### src/rtl/onehot_pkg.sv
// Shared definitions for the one-hot encoder: buffer state encoding and
// error-counter limits.
package onehot_pkg;

    localparam logic [1:0] ST_EMPTY = 2'd0;
    localparam logic [1:0] ST_ONE   = 2'd1;
    localparam logic [1:0] ST_TWO   = 2'd2;

    localparam int                   ERR_CNT_W   = 8;
    localparam logic [ERR_CNT_W-1:0] ERR_CNT_MAX = 8'hFF;

    function automatic logic [ERR_CNT_W-1:0] sat_inc(input logic [ERR_CNT_W-1:0] v);
        return (v == ERR_CNT_MAX) ? v : v + ERR_CNT_W'(1);
    endfunction

endpackage

### src/rtl/onehot_if.sv
// Handshake bundle between a one-hot word producer/consumer (master) and the
// encoder (slave).
interface onehot_if
    import onehot_pkg::*;
#(
    parameter int WIDTH = 4
) ();
    localparam int IDX_W = $clog2(WIDTH);

    logic                 in_valid;
    logic                 in_ready;
    logic [WIDTH-1:0]     in_code;
    logic                 out_valid;
    logic                 out_ready;
    logic [IDX_W-1:0]     out_idx;
    logic                 out_multi;
    logic                 out_zero;
    logic [ERR_CNT_W-1:0] err_count;

    modport master (
        output in_valid, in_code, out_ready,
        input  in_ready, out_valid, out_idx, out_multi, out_zero, err_count
    );

    modport slave (
        input  in_valid, in_code, out_ready,
        output in_ready, out_valid, out_idx, out_multi, out_zero, err_count
    );
endinterface

### src/rtl/onehot_prio_enc.sv
// Combinational LSB-priority encoder with multi-bit and all-zero flags.
module onehot_prio_enc #(
    parameter int WIDTH = 4
) (
    input  logic [WIDTH-1:0]         code_i,
    output logic [$clog2(WIDTH)-1:0] idx_o,
    output logic                     multi_o,
    output logic                     zero_o
);
    localparam int IDX_W = $clog2(WIDTH);

    // Scan from the top down so the lowest set bit is the last assignment.
    always_comb begin
        idx_o = '0;
        for (int i = WIDTH - 1; i >= 0; i--) begin
            if (code_i[i]) idx_o = i[IDX_W-1:0];
        end
    end

    // Clearing the lowest set bit leaves something only if two or more were set.
    assign multi_o = |(code_i & (code_i - WIDTH'(1)));
    assign zero_o  = ~|code_i;
endmodule

### src/rtl/onehot_encoder.sv
// One-hot to binary encoder with a 2-entry FIFO output buffer and a
// saturating count of non-one-hot words.
module onehot_encoder
    import onehot_pkg::*;
#(
    parameter int WIDTH = 4
) (
    input  logic     clk,
    input  logic     rst_n,
    onehot_if.slave  bus
);
    localparam int IDX_W = $clog2(WIDTH);

    typedef struct packed {
        logic [IDX_W-1:0] idx;
        logic             multi;
        logic             zero;
    } entry_t;

    logic [1:0]           state_q, state_d;
    entry_t               head_q, head_d;
    entry_t               tail_q, tail_d;
    logic [ERR_CNT_W-1:0] err_q, err_d;
    entry_t               enc;
    logic                 accept;
    logic                 pop;

    onehot_prio_enc #(.WIDTH(WIDTH)) u_enc (
        .code_i  (bus.in_code),
        .idx_o   (enc.idx),
        .multi_o (enc.multi),
        .zero_o  (enc.zero)
    );

    assign bus.in_ready  = (state_q != ST_TWO);
    assign bus.out_valid = (state_q != ST_EMPTY);
    assign bus.out_idx   = head_q.idx;
    assign bus.out_multi = head_q.multi;
    assign bus.out_zero  = head_q.zero;
    assign bus.err_count = err_q;

    assign accept = bus.in_valid && (state_q != ST_TWO);
    assign pop    = bus.out_ready && (state_q != ST_EMPTY);

    always_comb begin
        state_d = state_q;
        head_d  = head_q;
        tail_d  = tail_q;
        err_d   = err_q;
        case (state_q)
            ST_EMPTY: begin
                if (accept) begin
                    head_d  = enc;
                    state_d = ST_ONE;
                end
            end
            ST_ONE: begin
                // Simultaneous accept and pop replaces the head in place.
                if (accept && pop) begin
                    head_d = enc;
                end else if (accept) begin
                    tail_d  = enc;
                    state_d = ST_TWO;
                end else if (pop) begin
                    state_d = ST_EMPTY;
                end
            end
            ST_TWO: begin
                if (pop) begin
                    head_d  = tail_q;
                    state_d = ST_ONE;
                end
            end
            default: state_d = ST_EMPTY;
        endcase
        if (accept && (enc.multi || enc.zero)) err_d = sat_inc(err_q);
    end

    always_ff @(posedge clk or negedge rst_n) begin
        if (!rst_n) begin
            state_q <= ST_EMPTY;
            head_q  <= '0;
            tail_q  <= '0;
            err_q   <= '0;
        end else begin
            state_q <= state_d;
            head_q  <= head_d;
            tail_q  <= tail_d;
            err_q   <= err_d;
        end
    end
endmodule

### src/flat_wrapper.sv
// flat-port wrapper written by rule: the top's interface ports become plain ports
module onehot_encoder_flat import onehot_pkg::*;
#(
    parameter int WIDTH = 4
)
  (clk, rst_n, bus_in_valid, bus_in_code, bus_out_ready, bus_in_ready, bus_out_valid, bus_out_idx, bus_out_multi, bus_out_zero, bus_err_count);
  onehot_if #(.WIDTH(WIDTH)) bus_i ();
  input  logic clk;
  input  logic rst_n;
  input wire logic [$bits(bus_i.in_valid)-1:0] bus_in_valid;
  input wire logic [$bits(bus_i.in_code)-1:0] bus_in_code;
  input wire logic [$bits(bus_i.out_ready)-1:0] bus_out_ready;
  output wire logic [$bits(bus_i.in_ready)-1:0] bus_in_ready;
  output wire logic [$bits(bus_i.out_valid)-1:0] bus_out_valid;
  output wire logic [$bits(bus_i.out_idx)-1:0] bus_out_idx;
  output wire logic [$bits(bus_i.out_multi)-1:0] bus_out_multi;
  output wire logic [$bits(bus_i.out_zero)-1:0] bus_out_zero;
  output wire logic [$bits(bus_i.err_count)-1:0] bus_err_count;
  assign bus_i.in_valid = bus_in_valid;
  assign bus_i.in_code = bus_in_code;
  assign bus_i.out_ready = bus_out_ready;
  assign bus_in_ready = bus_i.in_ready;
  assign bus_out_valid = bus_i.out_valid;
  assign bus_out_idx = bus_i.out_idx;
  assign bus_out_multi = bus_i.out_multi;
  assign bus_out_zero = bus_i.out_zero;
  assign bus_err_count = bus_i.err_count;
  onehot_encoder #(.WIDTH(WIDTH)) u_core (.clk(clk), .rst_n(rst_n), .bus(bus_i));
endmodule
### config.mk
export PLATFORM = asap7
export DESIGN_NAME = onehot_encoder_flat
export DESIGN_NICKNAME = d
export VERILOG_FILES = /design/src/rtl/onehot_pkg.sv /design/src/rtl/onehot_if.sv /design/src/rtl/onehot_prio_enc.sv /design/src/rtl/onehot_encoder.sv /design/src/flat_wrapper.sv
export SDC_FILE = /design/constraint.sdc
export NUM_CORES = 1
export LEC_CHECK = 0
export BUFFER_PORTS_ARGS = -buffer_cell BUFx2_ASAP7_75t_R
export CAP_MARGIN = 20
export CORE_ASPECT_RATIO = 1.1
export CORE_MARGIN = 1
export CORE_UTILIZATION = 30
export CORNER = TC
export CTS_CLUSTER_DIAMETER = 10
export DETAILED_ROUTE_END_ITERATION = 6
export PLACE_DENSITY = 0.53
export SLEW_MARGIN = 15
export SYNTH_ARGS = -nofsm -noshare
export SYNTH_HDL_FRONTEND = slang
export SYNTH_HIERARCHICAL = 1
export SYNTH_MINIMUM_KEEP_SIZE = 0
export SYNTH_SLANG_ARGS = --single-unit
### constraint.sdc
# times in ps, capacitances in fF
create_clock -name clk -period 280 [get_ports clk]
set_input_delay 28 -clock clk [delete_from_list [all_inputs] [get_ports clk]]
set_output_delay 28 -clock clk [all_outputs]
set_load 1 [all_outputs]
### asap7_excerpts/config.mk
# Excerpt of asap7/config.mk
# The design's config.mk overrides what is set with ?=.
export DONT_USE_CELLS          = *x1p*_ASAP7* *xp*_ASAP7*
export DONT_USE_CELLS          += SDF* ICG*
export PLACE_DENSITY ?= 0.60
export MIN_ROUTING_LAYER       ?= M2
export MIN_CLK_ROUTING_LAYER   ?= M4
export MAX_ROUTING_LAYER       ?= M7
### asap7_excerpts/tech.lef
# Excerpt of asap7/lef/asap7_tech_1x_201209.lef
LAYER M1
  TYPE ROUTING ;
  DIRECTION VERTICAL ;
  PITCH 0.036 ;
  WIDTH 0.018 ;
END M1
LAYER M2
  TYPE ROUTING ;
  DIRECTION HORIZONTAL ;
  WIDTH 0.018 ;
  PITCH 0.045 0.036 ;
END M2
LAYER M3
  TYPE ROUTING ;
  DIRECTION VERTICAL ;
  PITCH 0.036 ;
  WIDTH 0.018 ;
END M3
LAYER M4
  TYPE ROUTING ;
  DIRECTION HORIZONTAL ;
  PITCH 0.048 ;
  WIDTH 0.024 ;
END M4
LAYER M5
  TYPE ROUTING ;
  DIRECTION VERTICAL ;
  PITCH 0.048 ;
  WIDTH 0.024 ;
END M5
LAYER M6
  TYPE ROUTING ;
  DIRECTION HORIZONTAL ;
  PITCH 0.064 ;
  WIDTH 0.032 ;
END M6
LAYER M7
  TYPE ROUTING ;
  DIRECTION VERTICAL ;
  PITCH 0.064 ;
  WIDTH 0.032 ;
  TYPE ROUTING ;
  DIRECTION VERTICAL ;
END M7
# Excerpt of asap7/lef/asap7sc7p5t_28_R_1x_220121a.lef
SITE asap7sc7p5t
  CLASS CORE ;
  SIZE 0.054 BY 0.270 ;
END asap7sc7p5t
### asap7_excerpts/setRC.tcl
# Excerpt of asap7/setRC.tcl
# kohm/um and fF/um, for estimates until the routed wires are extracted.
set_layer_rc -layer M2 -resistance 4.62311E-02 -capacitance 1.84542E-01
set_layer_rc -layer M3 -resistance 3.63251E-02 -capacitance 1.53955E-01
set_layer_rc -layer M4 -resistance 2.03083E-02 -capacitance 1.89434E-01
set_layer_rc -layer M5 -resistance 1.93005E-02 -capacitance 1.71593E-01
set_layer_rc -layer M6 -resistance 1.18619E-02 -capacitance 1.76146E-01
set_layer_rc -layer M7 -resistance 1.25311E-02 -capacitance 1.47030E-01
set_wire_rc -signal -resistance 3.23151E-02 -capacitance 1.73323E-01
set_wire_rc -clock -resistance 5.13971E-02 -capacitance 1.44549E-01
### asap7_excerpts/cells.lib
/* An excerpt, not the whole library; the values are those that the flow read. Cells: for some kinds
   of gate, the type with the most instances after synthesis (run 1). Some cells of the worst setup
   path after layout (run 1) are included. Delay tables are given for some arcs of that path, cut to
   the rows and columns near its slews and loads. Units and nominal conditions, the same in each
   file, are given once. Other cells, attributes and tables are omitted. */
/* asap7/lib/NLDM/asap7sc7p5t_AO_RVT_TT_nldm_211120.lib.gz */
library (asap7sc7p5t_AO_RVT_TT_nldm_211120) {
  delay_model : table_lookup;
  capacitive_load_unit (1,ff);
  leakage_power_unit : "1pW";
  time_unit : "1ps";
  voltage_unit : "1V";
  input_threshold_pct_fall : 50;
  input_threshold_pct_rise : 50;
  nom_temperature : 25;
  nom_voltage : 0.7;
  output_threshold_pct_fall : 50;
  output_threshold_pct_rise : 50;
  slew_lower_threshold_pct_fall : 10;
  slew_lower_threshold_pct_rise : 10;
  slew_upper_threshold_pct_fall : 90;
  slew_upper_threshold_pct_rise : 90;
  operating_conditions (PVT_0P7V_25C) {
    process : 1;
    temperature : 25;
    voltage : 0.7;
  }
  cell (AO21x1_ASAP7_75t_R) {
    area : 0.08748;
    leakage_power () {
      value : 121.333;
    }
    pin (Y) {
      direction : output;
      function : "(A1 * A2) + (B)";
      max_capacitance : 46.08;
    }
    pin (A1) {
      direction : input;
      capacitance : 0.556025;
      rise_capacitance : 0.556025;
      fall_capacitance : 0.547479;
    }
    pin (A2) {
      direction : input;
      capacitance : 0.57002;
      rise_capacitance : 0.57002;
      fall_capacitance : 0.56961;
    }
    pin (B) {
      direction : input;
      capacitance : 0.570737;
      rise_capacitance : 0.56451;
      fall_capacitance : 0.570737;
    }
  }
}
/* asap7/lib/NLDM/asap7sc7p5t_INVBUF_RVT_TT_nldm_220122.lib.gz */
library (asap7sc7p5t_INVBUF_RVT_TT_nldm_211120) {
  lu_table_template (delay_template_7x7_x1) {
    variable_1 : input_net_transition;
    variable_2 : total_output_net_capacitance;
  }
  cell (BUFx2_ASAP7_75t_R) {
    area : 0.0729;
    pin (Y) {
      direction : output;
      function : "A";
      max_capacitance : 92.16;
      timing () {
        related_pin : "A";
        timing_sense : positive_unate;
        timing_type : combinational;
        cell_rise (delay_template_7x7_x1) {
          index_1 ("40, 80");
          index_2 ("1.44, 2.88, 5.76");
          values ( \
            "27.6291, 31.04, 37.1229", \
            "34.9755, 38.488, 44.615" \
          );
        }
      }
    }
    pin (A) {
      direction : input;
      capacitance : 0.534279;
      rise_capacitance : 0.534279;
      fall_capacitance : 0.53423;
    }
  }
  cell (BUFx3_ASAP7_75t_R) {
    area : 0.08748;
    pin (Y) {
      direction : output;
      function : "A";
      max_capacitance : 92.16;
      timing () {
        related_pin : "A";
        timing_sense : positive_unate;
        timing_type : combinational;
        cell_fall (delay_template_7x7_x1) {
          index_1 ("20, 40, 80");
          index_2 ("2.88, 5.76");
          values ( \
            "24.2364, 27.9728", \
            "30.5576, 34.4179", \
            "39.3076, 43.3931" \
          );
        }
      }
    }
    pin (A) {
      direction : input;
      capacitance : 0.62959;
      rise_capacitance : 0.62959;
      fall_capacitance : 0.629566;
    }
  }
  cell (INVx1_ASAP7_75t_R) {
    area : 0.04374;
    leakage_power () {
      value : 51.1588;
    }
    pin (Y) {
      direction : output;
      function : "!A";
      max_capacitance : 46.08;
    }
    pin (A) {
      direction : input;
      capacitance : 0.619928;
      rise_capacitance : 0.619928;
      fall_capacitance : 0.619647;
    }
  }
}
/* asap7/lib/NLDM/asap7sc7p5t_OA_RVT_TT_nldm_211120.lib.gz */
library (asap7sc7p5t_OA_RVT_TT_nldm_211120) {
  cell (OA21x2_ASAP7_75t_R) {
    area : 0.10206;
    leakage_power () {
      value : 177.822;
    }
    pin (Y) {
      direction : output;
      function : "(A1 * B) + (A2 * B)";
      max_capacitance : 92.16;
    }
    pin (A1) {
      direction : input;
      capacitance : 0.554684;
      rise_capacitance : 0.547145;
      fall_capacitance : 0.554684;
    }
    pin (A2) {
      direction : input;
      capacitance : 0.584891;
      rise_capacitance : 0.583924;
      fall_capacitance : 0.584891;
    }
    pin (B) {
      direction : input;
      capacitance : 0.572654;
      rise_capacitance : 0.572654;
      fall_capacitance : 0.565111;
    }
  }
}
/* asap7/lib/NLDM/asap7sc7p5t_SEQ_RVT_TT_nldm_220123.lib */
library (asap7sc7p5t_SEQ_RVT_TT_nldm_220123) {
  lu_table_template (delay_template_7x7) {
    variable_1 : input_net_transition;
    variable_2 : total_output_net_capacitance;
  }
  cell (DFFASRHQNx1_ASAP7_75t_R) {
    area : 0.37908;
    leakage_power () {
      value : 288.555;
    }
    pin (QN) {
      direction : output;
      function : "IQN";
      max_capacitance : 46.08;
      timing () {
        related_pin : "CLK";
        timing_sense : non_unate;
        timing_type : rising_edge;
        cell_fall (delay_template_7x7) {
          index_1 ("20, 40");
          index_2 ("1.44, 2.88, 5.76");
          values ( \
            "63.2169, 72.3062, 85.7377", \
            "68.8819, 77.9739, 91.4094" \
          );
        }
      }
    }
    pin (CLK) {
      direction : input;
      capacitance : 0.462899;
      rise_capacitance : 0.462899;
      fall_capacitance : 0.461096;
    }
    pin (D) {
      direction : input;
      capacitance : 0.561679;
      rise_capacitance : 0.561679;
      fall_capacitance : 0.558755;
    }
    pin (RESETN) {
      direction : input;
      capacitance : 0.73979;
      rise_capacitance : 0.73979;
      fall_capacitance : 0.737324;
    }
    pin (SETN) {
      direction : input;
      capacitance : 1.07945;
      rise_capacitance : 1.07724;
      fall_capacitance : 1.07945;
    }
    ff (IQN,IQNN) {
      clear : "!SETN";
      clocked_on : "CLK";
      next_state : "!D";
      preset : "!RESETN";
    }
  }
}
/* asap7/lib/NLDM/asap7sc7p5t_SIMPLE_RVT_TT_nldm_211120.lib.gz */
library (asap7sc7p5t_SIMPLE_RVT_TT_nldm_211120) {
  lu_table_template (delay_template_7x7_x1) {
    variable_1 : input_net_transition;
    variable_2 : total_output_net_capacitance;
  }
  cell (NAND2x1_ASAP7_75t_R) {
    area : 0.08748;
    pin (Y) {
      direction : output;
      function : "(!A) + (!B)";
      max_capacitance : 46.08;
      timing () {
        related_pin : "A";
        timing_sense : negative_unate;
        timing_type : combinational;
        cell_rise (delay_template_7x7_x1) {
          index_1 ("10, 20");
          index_2 ("2.88, 5.76, 11.52");
          values ( \
            "20.9162, 32.3863, 55.2153", \
            "24.5881, 36.0576, 58.8838" \
          );
        }
      }
    }
    pin (A) {
      direction : input;
      capacitance : 0.990183;
      rise_capacitance : 0.990183;
      fall_capacitance : 0.953971;
    }
    pin (B) {
      direction : input;
      capacitance : 0.990331;
      rise_capacitance : 0.988843;
      fall_capacitance : 0.990331;
    }
  }
}
# ---- Cells and area after synthesis (run 1), for the excerpt's cell types
# cell n area_um2
set synth_cell_usage {}
lappend synth_cell_usage {INVx1 19 0.831}
lappend synth_cell_usage {DFFASRHQNx1 18 6.823}
lappend synth_cell_usage {OA21x2 12 1.225}
lappend synth_cell_usage {AO21x1 10 0.875}
lappend synth_cell_usage {NAND2x1 10 0.875}
lappend synth_cell_usage {BUFx2 2 0.146}
lappend synth_cell_usage {BUFx3 1 0.087}
lappend synth_cell_usage {{other types (14)} 42 4.316}
lappend synth_cell_usage {{all cells} 114 15.178}

# ---- Worst setup path after layout (run 1), arc by arc
# Extracted parasitics: loads include the wires, and delays are computed at the effective capacitance, not at the whole load.
dict set report layout_launch {
  kind {register to output}
  launch_clk_at_ps 44.5
}
# cell pins edges wire_delay_in_ps input_transition_ps output_load_fF cell_delay_ps out_arrival_ps
set layout_arcs {}
lappend layout_arcs {DFFASRHQNx1 {CLK to QN} {rise to fall} 0.0 31.4 3.52 78.3 122.8}
lappend layout_arcs {BUFx3 {A to Y} {fall to fall} 0.4 43.5 5.30 34.4 157.7}
lappend layout_arcs {NAND2x1 {A to Y} {fall to rise} 0.3 17.9 3.95 28.0 186.0}
lappend layout_arcs {BUFx2 {A to Y} {rise to rise} 0.2 42.6 1.17 27.4 213.6}
dict set report layout_path_end {
  arrival_time_ps 213.7
  t_required_ps 252.0
  slack_ps 38.3
}

==> flow_summary.ini, run 1 <==
[die]
die_w_um = 8.781
die-area_um2 = 83.06
fp-row-count = 27
ios = 22
die_y_um = 9.459
start_util_pct = 30.84
core_area_um2 = 49.21

[sta]
hold_viol = 0
period_share_pct = 86.33
max_freq_mhz = 4137
final.setup.worst_slack_ps = 38.28
setup_viol = 0
fin_tns_setup_ps = 0
drv_slew = 0
tightest_slew_ps = 80.70
slew_headroom_pct = 74.78
rsz0062_at_grt = no
fin_crit_ps = 241.7
finalClockSkew_ps = 3.389
whs_ps = 1.292

[critical_path]
cp_max_fo = 7
cp.arrival_ps = 214
end_kind = primary output
rrSetupSlack_ps = 38
reg2reg_depth = 4
r2r-start = u_core/state_q[1]$_DFFE_PN0P_
critPathKind = reg2out
worstPathRequired_ps = 252
cp-start-kind = flop
reg2reg_to = u_core/bus.err_count[5]$_DFFE_PN0P_

[synth]
syn_inst = 114
yosysTopAreaCellShare_pct = 44.96
syn_area_per_cell_um2 = 0.1331
ys.flop_type = DFFASRHQNx1
synth_seq_area_share_pct = 44.96
ys_top_cells_by_area = DFFASRHQNx1 (45%), OA21x2 (8.1%), AO21x1 (5.8%), NAND2x1 (5.8%), INVx1 (5.5%)
ys_async_sr_fraction_pct = 100.0
ys_types = 21
ys.warnings.count = 34
ys_seq_elements = 18
synth_area_um2 = 15.18
synth_top_area_cell = DFFASRHQNx1

[drt]
wl_per_cell_um = 1.229
ant_nets = 0
dr.pass1.iters = 4
via_per_inst = 5.033
num_vias = 1057
drc = 0
totalWireLength_um = 258
drtIter0Drc = 25

[cts]
cts_buffer_depth = 2
cts_tree = done
clk_pin_slew_ps = 31
worstSkewPairLatency_ps = 45
numCtsBuffers = 3
clockRootBuffer = BUFx2
htree_levels = 1
clock_sinks = 18

[run]
drv_cap = 0

[global_routing]
grtUsagem4_pct = 1.042
grt_usage_pct = 4.063
grt_pass1_vias = 1047
overflow = 0
grt_use_m3_pct = 8.134
grt_util_m2_pct = 8.606
grt_pass1_wl_um = 434
grt_start_max_net_pins = 19
top_usage_layer = M2

[placement]
post-place-ws_ps = 23.89
hpwlAfterDp_um = 210.4
gp_congestion = 0.4954
place.port_buffers = 21

[finish]
areaGrowthSynthToFinish_pct = 27.95
fin_util_pct = 39.47
drive_gt1_share_pct = 35.26
finalNetCount = 165
n_antenna_cell = 0

[power_and_ir_drop]
max-vdd-ir-drop_mv = 2.304
leakage_nw = 12.23
power_density_mw_per_mm2 = 16910

[run_status]
status = finished clean

[worst_hold_path]
hold_class = in2async
## worst max-delay path: stages, from the launching register on
cell         delay, ps
DFFASRHQNx1         78
BUFx3               34
NAND2x1             28
BUFx2               27
## registers in the layout, summed over array words and instances, names as in the netlist
register,count
u_core/bus.out_idx,2
u_core/bus.err_count,8
u_core/tail_q,4
u_core/state_q,2
u_core/bus.out_zero,1
u_core/bus.out_multi,1
## power by group
group / internal, mW / switching, mW / total, mW
combinational: 0.0780 / 0.0665 / 0.145
sequential: 0.110 / 0.0268 / 0.137
clock: 0.0230 / 0.0239 / 0.0469
total: 0.211 / 0.117 / 0.328
## placed cells by master (no fill, tap or decap)
cell type,count
AND3x1,4
OAI21x1,7
BUFx8,1
MAJx2,1
BUFx2,26
OR4x1,2
AOI21x1,1
OA211x2,4
INVx1,19
OR4x2,1
XNOR2x2,3
TIEHIx1,18
OR3x1,6
DFFASRHQNx1,18
NOR2x1,5
NOR3x1,1
OA21x2,12
INVx2,2
OR2x2,4
AO21x1,10
BUFx3,1
NAND2x1,10
## what timing repair did
item	CTS	global route
gates resized for setup	0	0
setup buffers	0	0
hold buffers	2	0
hold endpoints to repair	19	0
## Yosys cell counts (2+ instances only)
library cell	count
OR2x2	4
DFFASRHQNx1	18
NAND2x1	10
AO21x1	10
INVx2	2
OA21x2	12
OAI21x1	7
INVx1	19
OR3x1	6
OR4x1	2
BUFx2	2
AND3x1	4
NOR2x1	5
OA211x2	4
XNOR2x2	3
## per-layer routing
metal / wire, um / part of all wire [%] / vias up
M1: - / - / 438
M2: 106 / 41 / 577
M3: 130 / 50 / 27
M4: 12 / 4.7 / 15
M5: 9 / 3.5 / 0
M6: 0 / 0 / 0
M7: 0 / 0 / -
## cell families after synthesis
family | count (synthesis) | synth area share [%]
fa+ha+maj | 1 | 0.8646
xor+xnor | 3 | 3.170
other cells | 1 | 0.2882
buf+inv | 24 | 7.781
compound gates | 34 | 23.05
flops | 18 | 44.96
simple gates | 33 | 19.88
## layout make-up
| class | instances | area (um2) |
|---|---|---|
| inverters | 21 | 0.9477 |
| clock buffers | 4 | 0.3937 |
| repair buffers | 24 | 1.764 |
| tie cells | 18 | 0.7873 |
| fillers | 285 | 29.79 |
| well taps | 54 | 1.575 |
| flip-flops and latches | 18 | 6.823 |
| multi-input cells | 71 | 7.130 |
## worst max path at each step
stage | start | end | slack [ps] | depth (start not counted)
finish | u_core/state_q[0]$_DFFE_PN0P_ | bus_in_ready | 38 | 3
floorplan | u_core/bus.err_count[2]$_DFFE_PN0P_ | u_core/bus.err_count[7]$_DFFE_PN0P_ | 53 | 4
global route | u_core/state_q[1]$_DFFE_PN0P_ | u_core/bus.err_count[5]$_DFFE_PN0P_ | 29 | 4
detailed placement | bus_in_code[0] | u_core/bus.err_count[5]$_DFFE_PN0P_ | 24 | 7
global placement | bus_in_code[0] | u_core/bus.err_count[5]$_DFFE_PN0P_ | 27 | 7
CTS | u_core/state_q[0]$_DFFE_PN0P_ | bus_in_ready | 35 | 3
## metrics by stage
| step | std cells | total power, mW | cell area (um2) |
|---|---|---|---|
| 3_5_place_dp | 204 | 0.2854 | 18.88 |
| 5_1_grt | 210 | 0.3432 | 19.42 |
| 3_3_place_gp | 204 | 0.2841 | 18.88 |
| 4_1_cts | 210 | 0.3321 | 19.42 |
| 6_report | 210 | 0.3285 | 19.42 |
| 2_1_floorplan | 131 | 0.2472 | 15.92 |
Note: power is estimated with default switching activity, not from simulation.
==> run 2: changes to the inputs <==
==> constraint.sdc (replaced) <==
# times in ps, capacitances in fF
create_clock -name clk -period 280 [get_ports clk]
set_input_delay 14 -clock clk [delete_from_list [all_inputs] [get_ports clk]]
set_output_delay 14 -clock clk [all_outputs]
set_load 1 [all_outputs]
==> run 2 against run 1 <==
Sequential share of layout area decreased by 0.26 points. Cell area up 0.75%. Critical path depth grew 1. Register-to-register slack hardly changed. Clock power is essentially flat. Maximum frequency is 0.44% lower. First-iteration DRC count shrank 20%. Largest power group unchanged. Highest routed layer unchanged.
==> flow_summary.ini, run 2 (synthesis gave the netlist of run 1 again) <==
[sta]
fin_tns_setup_ps = 0
fin_crit_ps = 242.8
rsz0062_at_grt = no
drv_slew = 0
period_share_pct = 86.71
slew_headroom_pct = 75.15
hold_viol = 0
finalClockSkew_ps = 3.371
tightest_slew_ps = 79.52
setup_viol = 0
max_freq_mhz = 4119

[power_and_ir_drop]
max-vdd-ir-drop_mv = 2.308
power_density_mw_per_mm2 = 16840
power.total_uw = 329.4
leakage_nw = 12.37

[global_routing]
grt_pass1_wl_um = 439
grt_usage_pct = 4.116
grt_start_max_net_pins = 19
overflow = 0
grt_pass1_vias = 1051

[finish]
largest_reg_flops = 8
n_antenna_cell = 0
fin_area_um2 = 19.57
fin_util_pct = 39.76
final_common_cell = BUFx2
areaGrowthSynthToFinish_pct = 28.91
drive_gt1_share_pct = 36.08
layout_common_cells = BUFx2 (28), INVx1 (19), DFFASRHQNx1 (18), TIEHIx1 (18), OA21x2 (12)
finalNetCount = 167

[cts]
clock_sinks = 18
cts_tree = done
cts_resized = 0
worstSkewPairLatency_ps = 45
clk_pin_slew_ps = 32
htree_levels = 1
numCtsBuffers = 3
cts_buffer_depth = 2
clockRootBuffer = BUFx2

[placement]
dpl_cell_area_um2 = 18.88
hpwlAfterDp_um = 210.4
place.port_buffers = 21
gp_congestion = 0.4953

[critical_path]
cp.arrival_ps = 273
reg2reg_depth = 4
cpMaxStageDelayCell = DFFASRHQNx1
cp.buffers_inverters = 1
path_cells = INVx2 -> AO21x1 -> NOR3x1 -> XNOR2x2
cp_num_cells = 4
critical_path.max_stage_delay_ps = 81
cp-start-kind = flop
cp_max_fo = 8
path_delay_family = flip-flops
end_kind = flop
worstPathRequired_ps = 310
critPathKind = reg2reg

[die]
die_w_um = 8.781
die_y_um = 9.459
core_area_um2 = 49.21
fp-row-count = 27
start_util_pct = 30.84
ios = 22
die-area_um2 = 83.06

[drt]
dr.pass1.iters = 4
top_layer = M5
wl_m2_um = 106
m3_length_um = 133
ant_nets = 0
drc = 0
wl_m4_um = 13
num_vias = 1066
via_per_inst = 5.028
drtIter0Drc = 20
totalWireLength_um = 263
wl_per_cell_um = 1.241

[run_status]
status = finished clean

[run]
drv_cap = 0

[worst_hold_path]
hold_class = in2async
-- run 2: cell count changes in the layout (fill, tap and decap cells not counted), sizes merged --
cell,previous run,this run
BUF,28,30
-- run 2: final cells by class --
cell class / instances / area, um2
clock buffer: 4 / 0.3937
fill: 284 / 29.64
sequential: 18 / 6.823
inverter: 21 / 0.9477
tap: 54 / 1.575
multi-input combinational: 71 / 7.130
tie: 18 / 0.7873
timing repair buffer: 26 / 1.910
-- run 2: routing by layer --
layer / vias to the layer above / global-route usage, %
M1: 442 / -
M6: 0 / 0
M7: - / 0
M5: 0 / 2.048
M4: 15 / 1.042
M2: 576 / 8.785
M3: 33 / 8.211
-- run 2: path summary, 6_finish.rpt --
kind | from | end | slack (ps)
setup / recovery | u_core/state_q[1]$_DFFE_PN0P_ | u_core/bus.err_count[5]$_DFFE_PN0P_ | 37
max in group asynchronous | rst_n | u_core/bus.err_count[4]$_DFFE_PN0P_ | 252
min in group clk | bus_in_code[0] | u_core/tail_q[2]$_DFFE_PN0P_ | 7
setup reg to reg | u_core/state_q[1]$_DFFE_PN0P_ | u_core/bus.err_count[5]$_DFFE_PN0P_ | 37
hold / removal | rst_n | u_core/bus.out_zero$_DFFE_PN0P_ | 5
hold reg to reg | u_core/bus.err_count[7]$_DFFE_PN0P_ | u_core/bus.err_count[7]$_DFFE_PN0P_ | 58
-- run 2: per-stage QoR --
stage	hold slack, ps	setup WS (ps)	cells
2_1_floorplan	-7.163	52.67	131
6_report	4.858	37.21	212
3_5_place_dp	28.33	37.89	204
5_1_grt	5.725	28.97	212
3_3_place_gp	27.95	40.75	204
4_1_cts	4.683	37.31	212
-- run 2: power by group --
part	switching [mW]	internal, mW	total, mW
clock network	0.0241	0.0230	0.0471
logic	0.0666	0.0784	0.145
registers	0.0271	0.110	0.137
-- run 2: timing repair --
action,4_1_cts,5_1_grt
endpoints found under the hold margin,19,0
setup endpoints to repair,0,0
hold buffers,4,0
setup buffers,0,0
-- run 2: tightest hold or removal path, stage by stage --
cell	delay, ps
BUFx2	13
BUFx2	17
BUFx2	44
==> run 3: changes to the inputs <==
--- a/config.mk
+++ b/config.mk
@@ -13,7 +13,6 @@
 export CORNER = TC
 export CTS_CLUSTER_DIAMETER = 10
 export DETAILED_ROUTE_END_ITERATION = 6
-export PLACE_DENSITY = 0.53
 export SLEW_MARGIN = 15
 export SYNTH_ARGS = -nofsm -noshare
 export SYNTH_HDL_FRONTEND = slang
==> constraint.sdc (replaced) <==
# times in ps, capacitances in fF
create_clock -name clk -period 315 [get_ports clk]
set_input_delay 15.75 -clock clk [delete_from_list [all_inputs] [get_ports clk]]
set_output_delay 15.75 -clock clk [all_outputs]
set_load 1 [all_outputs]
==> run 3 against run 2 <==
Clock skew rose by 0.46 ps. Wire length up 4.9%. Clock power fell by 11%. Via count up 4.9%. Global-route usage rose by 0.22 points. Critical path type unchanged. Worst hold slack got worse by 2.0 ps. Non-clock buffer count down 1.
==> flow_summary.ini, run 3 (synthesis gave the netlist of run 1 again) <==
[sta]
max_freq_mhz = 4106
setup_viol = 0
fin_tns_setup_ps = 0
rsz0062_at_grt = no
slew_headroom_pct = 72.55
hold_viol = 0
fin_crit_ps = 243.5
finalClockSkew_ps = 3.833
drv_slew = 0
tightest_slew_ps = 87.83
period_share_pct = 77.31

[critical_path]
path_cells = INVx2 -> AO21x1 -> NOR3x1 -> XNOR2x2
end_kind = flop
cp.arrival_ps = 274
critical_path.max_stage_delay_ps = 81
cp-start-kind = flop
cp.buffers_inverters = 1
path_delay_family = flip-flops
worstPathRequired_ps = 346
critPathKind = reg2reg
cpMaxStageDelayCell = DFFASRHQNx1
cp_max_fo = 8

[cts]
cts_tree = done
clk_pin_slew_ps = 33
worstSkewPairLatency_ps = 46
cts_buffer_depth = 2
clockRootBuffer = BUFx2
postCtsSetupRepairBufs = 0
clock_sinks = 18
htree_levels = 1
numCtsBuffers = 3

[die]
ios = 22
die-area_um2 = 83.06
core_area_um2 = 49.21
start_util_pct = 30.84
die_w_um = 8.781
die_y_um = 9.459
fp-row-count = 27

[finish]
areaGrowthSynthToFinish_pct = 28.34
largest_reg_flops = 8
layout_common_cells = BUFx2 (28), INVx1 (19), DFFASRHQNx1 (18), TIEHIx1 (18), OA21x2 (12)
finalNetCount = 166
n_antenna_cell = 0
instances_no_fill = 211
drive_gt1_share_pct = 35.67
final_common_cell = BUFx2

[placement]
gp_congestion = 0.5237
hpwlAfterDp_um = 221.3
post-place-cells = 203
place.port_buffers = 21

[power_and_ir_drop]
max-vdd-ir-drop_mv = 2.320
power_density_mw_per_mm2 = 15040
leakage_nw = 12.27
power.total_uw = 293.0

[drt]
wl_m2_um = 106
drc = 0
ant_nets = 0
drtIter0Drc = 11
via_per_inst = 5.299
wl_m4_um = 23
num_vias = 1118
dr.pass1.iters = 2
wl_per_cell_um = 1.308
totalWireLength_um = 276
m3_length_um = 142

[run_status]
status = finished clean

[global_routing]
grt_pass1_wl_um = 465
grt_usage_pct = 4.335
overflow = 0
grt_start_max_net_pins = 19
grt_pass1_vias = 1048

[run]
drv_cap = 0

[worst_hold_path]
hold_class = in2async
run 3: cell types whose count changed in the layout (fill, tap and decap cells not counted), sizes merged:
| cell | delta |
|---|---|
| BUF | -1 |
run 3: worst paths after layout:
| check | startpoint | to | slack [ps] | cells after the start |
|---|---|---|---|---|
| worst max register to register | u_core/state_q[1]$_DFFE_PN0P_ | u_core/bus.err_count[5]$_DFFE_PN0P_ | 71 | 4 |
| min in group clk | bus_in_code[0] | u_core/tail_q[2]$_DFFE_PN0P_ | 8 | 3 |
| worst max-delay path | u_core/state_q[1]$_DFFE_PN0P_ | u_core/bus.err_count[5]$_DFFE_PN0P_ | 71 | 4 |
| max in group asynchronous | rst_n | u_core/bus.out_multi$_DFFE_PN0P_ | 286 | 3 |
| worst min-delay path | rst_n | u_core/bus.err_count[6]$_DFFE_PN0P_ | 3 | 3 |
| worst min register to register | u_core/bus.err_count[7]$_DFFE_PN0P_ | u_core/bus.err_count[7]$_DFFE_PN0P_ | 60 | 1 |
run 3: per-stage QoR:
step	utilization (%)	area, um2	hold WS [ps]	setup WS (ps)
3_3_place_gp	38.19	18.79	29.46	76.12
5_1_grt	39.59	19.48	2.039	65.05
3_5_place_dp	38.19	18.79	29.66	71.10
4_1_cts	39.59	19.48	3.597	73.31
2_1_floorplan	-	15.92	-5.413	87.67
6_report	39.59	19.48	2.890	71.47
run 3: timing repair:
| action | CTS | global route |
|---|---|---|
| hold endpoints to repair | 19 | 0 |
| resized for setup | 0 | 0 |
| hold buffers | 4 | 0 |
run 3: power by group:
group / switching, mW / total [mW] / internal, mW
logic: 0.0587 / 0.127 / 0.0688
clock network: 0.0215 / 0.0420 / 0.0205
registers: 0.0256 / 0.124 / 0.0980
run 3: worst min-delay path: stages:
cell   delay (ps)
BUFx2          13
BUFx2          16
BUFx2          42
run 3: layout make-up:
type	instances	area, um2
Fill cell	257	29.73
Multi-Input combinational cell	71	7.130
Sequential cell	18	6.823
Timing Repair Buffer	25	1.823
Tap cell	54	1.575
Inverter	21	0.9477
Tie cell	18	0.7873
Clock buffer	4	0.3937
run 3: per-layer routing:
| layer | GRT usage (%) | up-vias | share of wire [%] |
|---|---|---|---|
| M1 | - | 440 | - |
| M5 | 0.8929 | 0 | 1.4 |
| M4 | 1.886 | 8 | 8.3 |
| M2 | 9.229 | 615 | 38 |
| M7 | 0 | - | 0 |
| M3 | 8.982 | 55 | 51 |
| M6 | 0 | 0 | 0 |
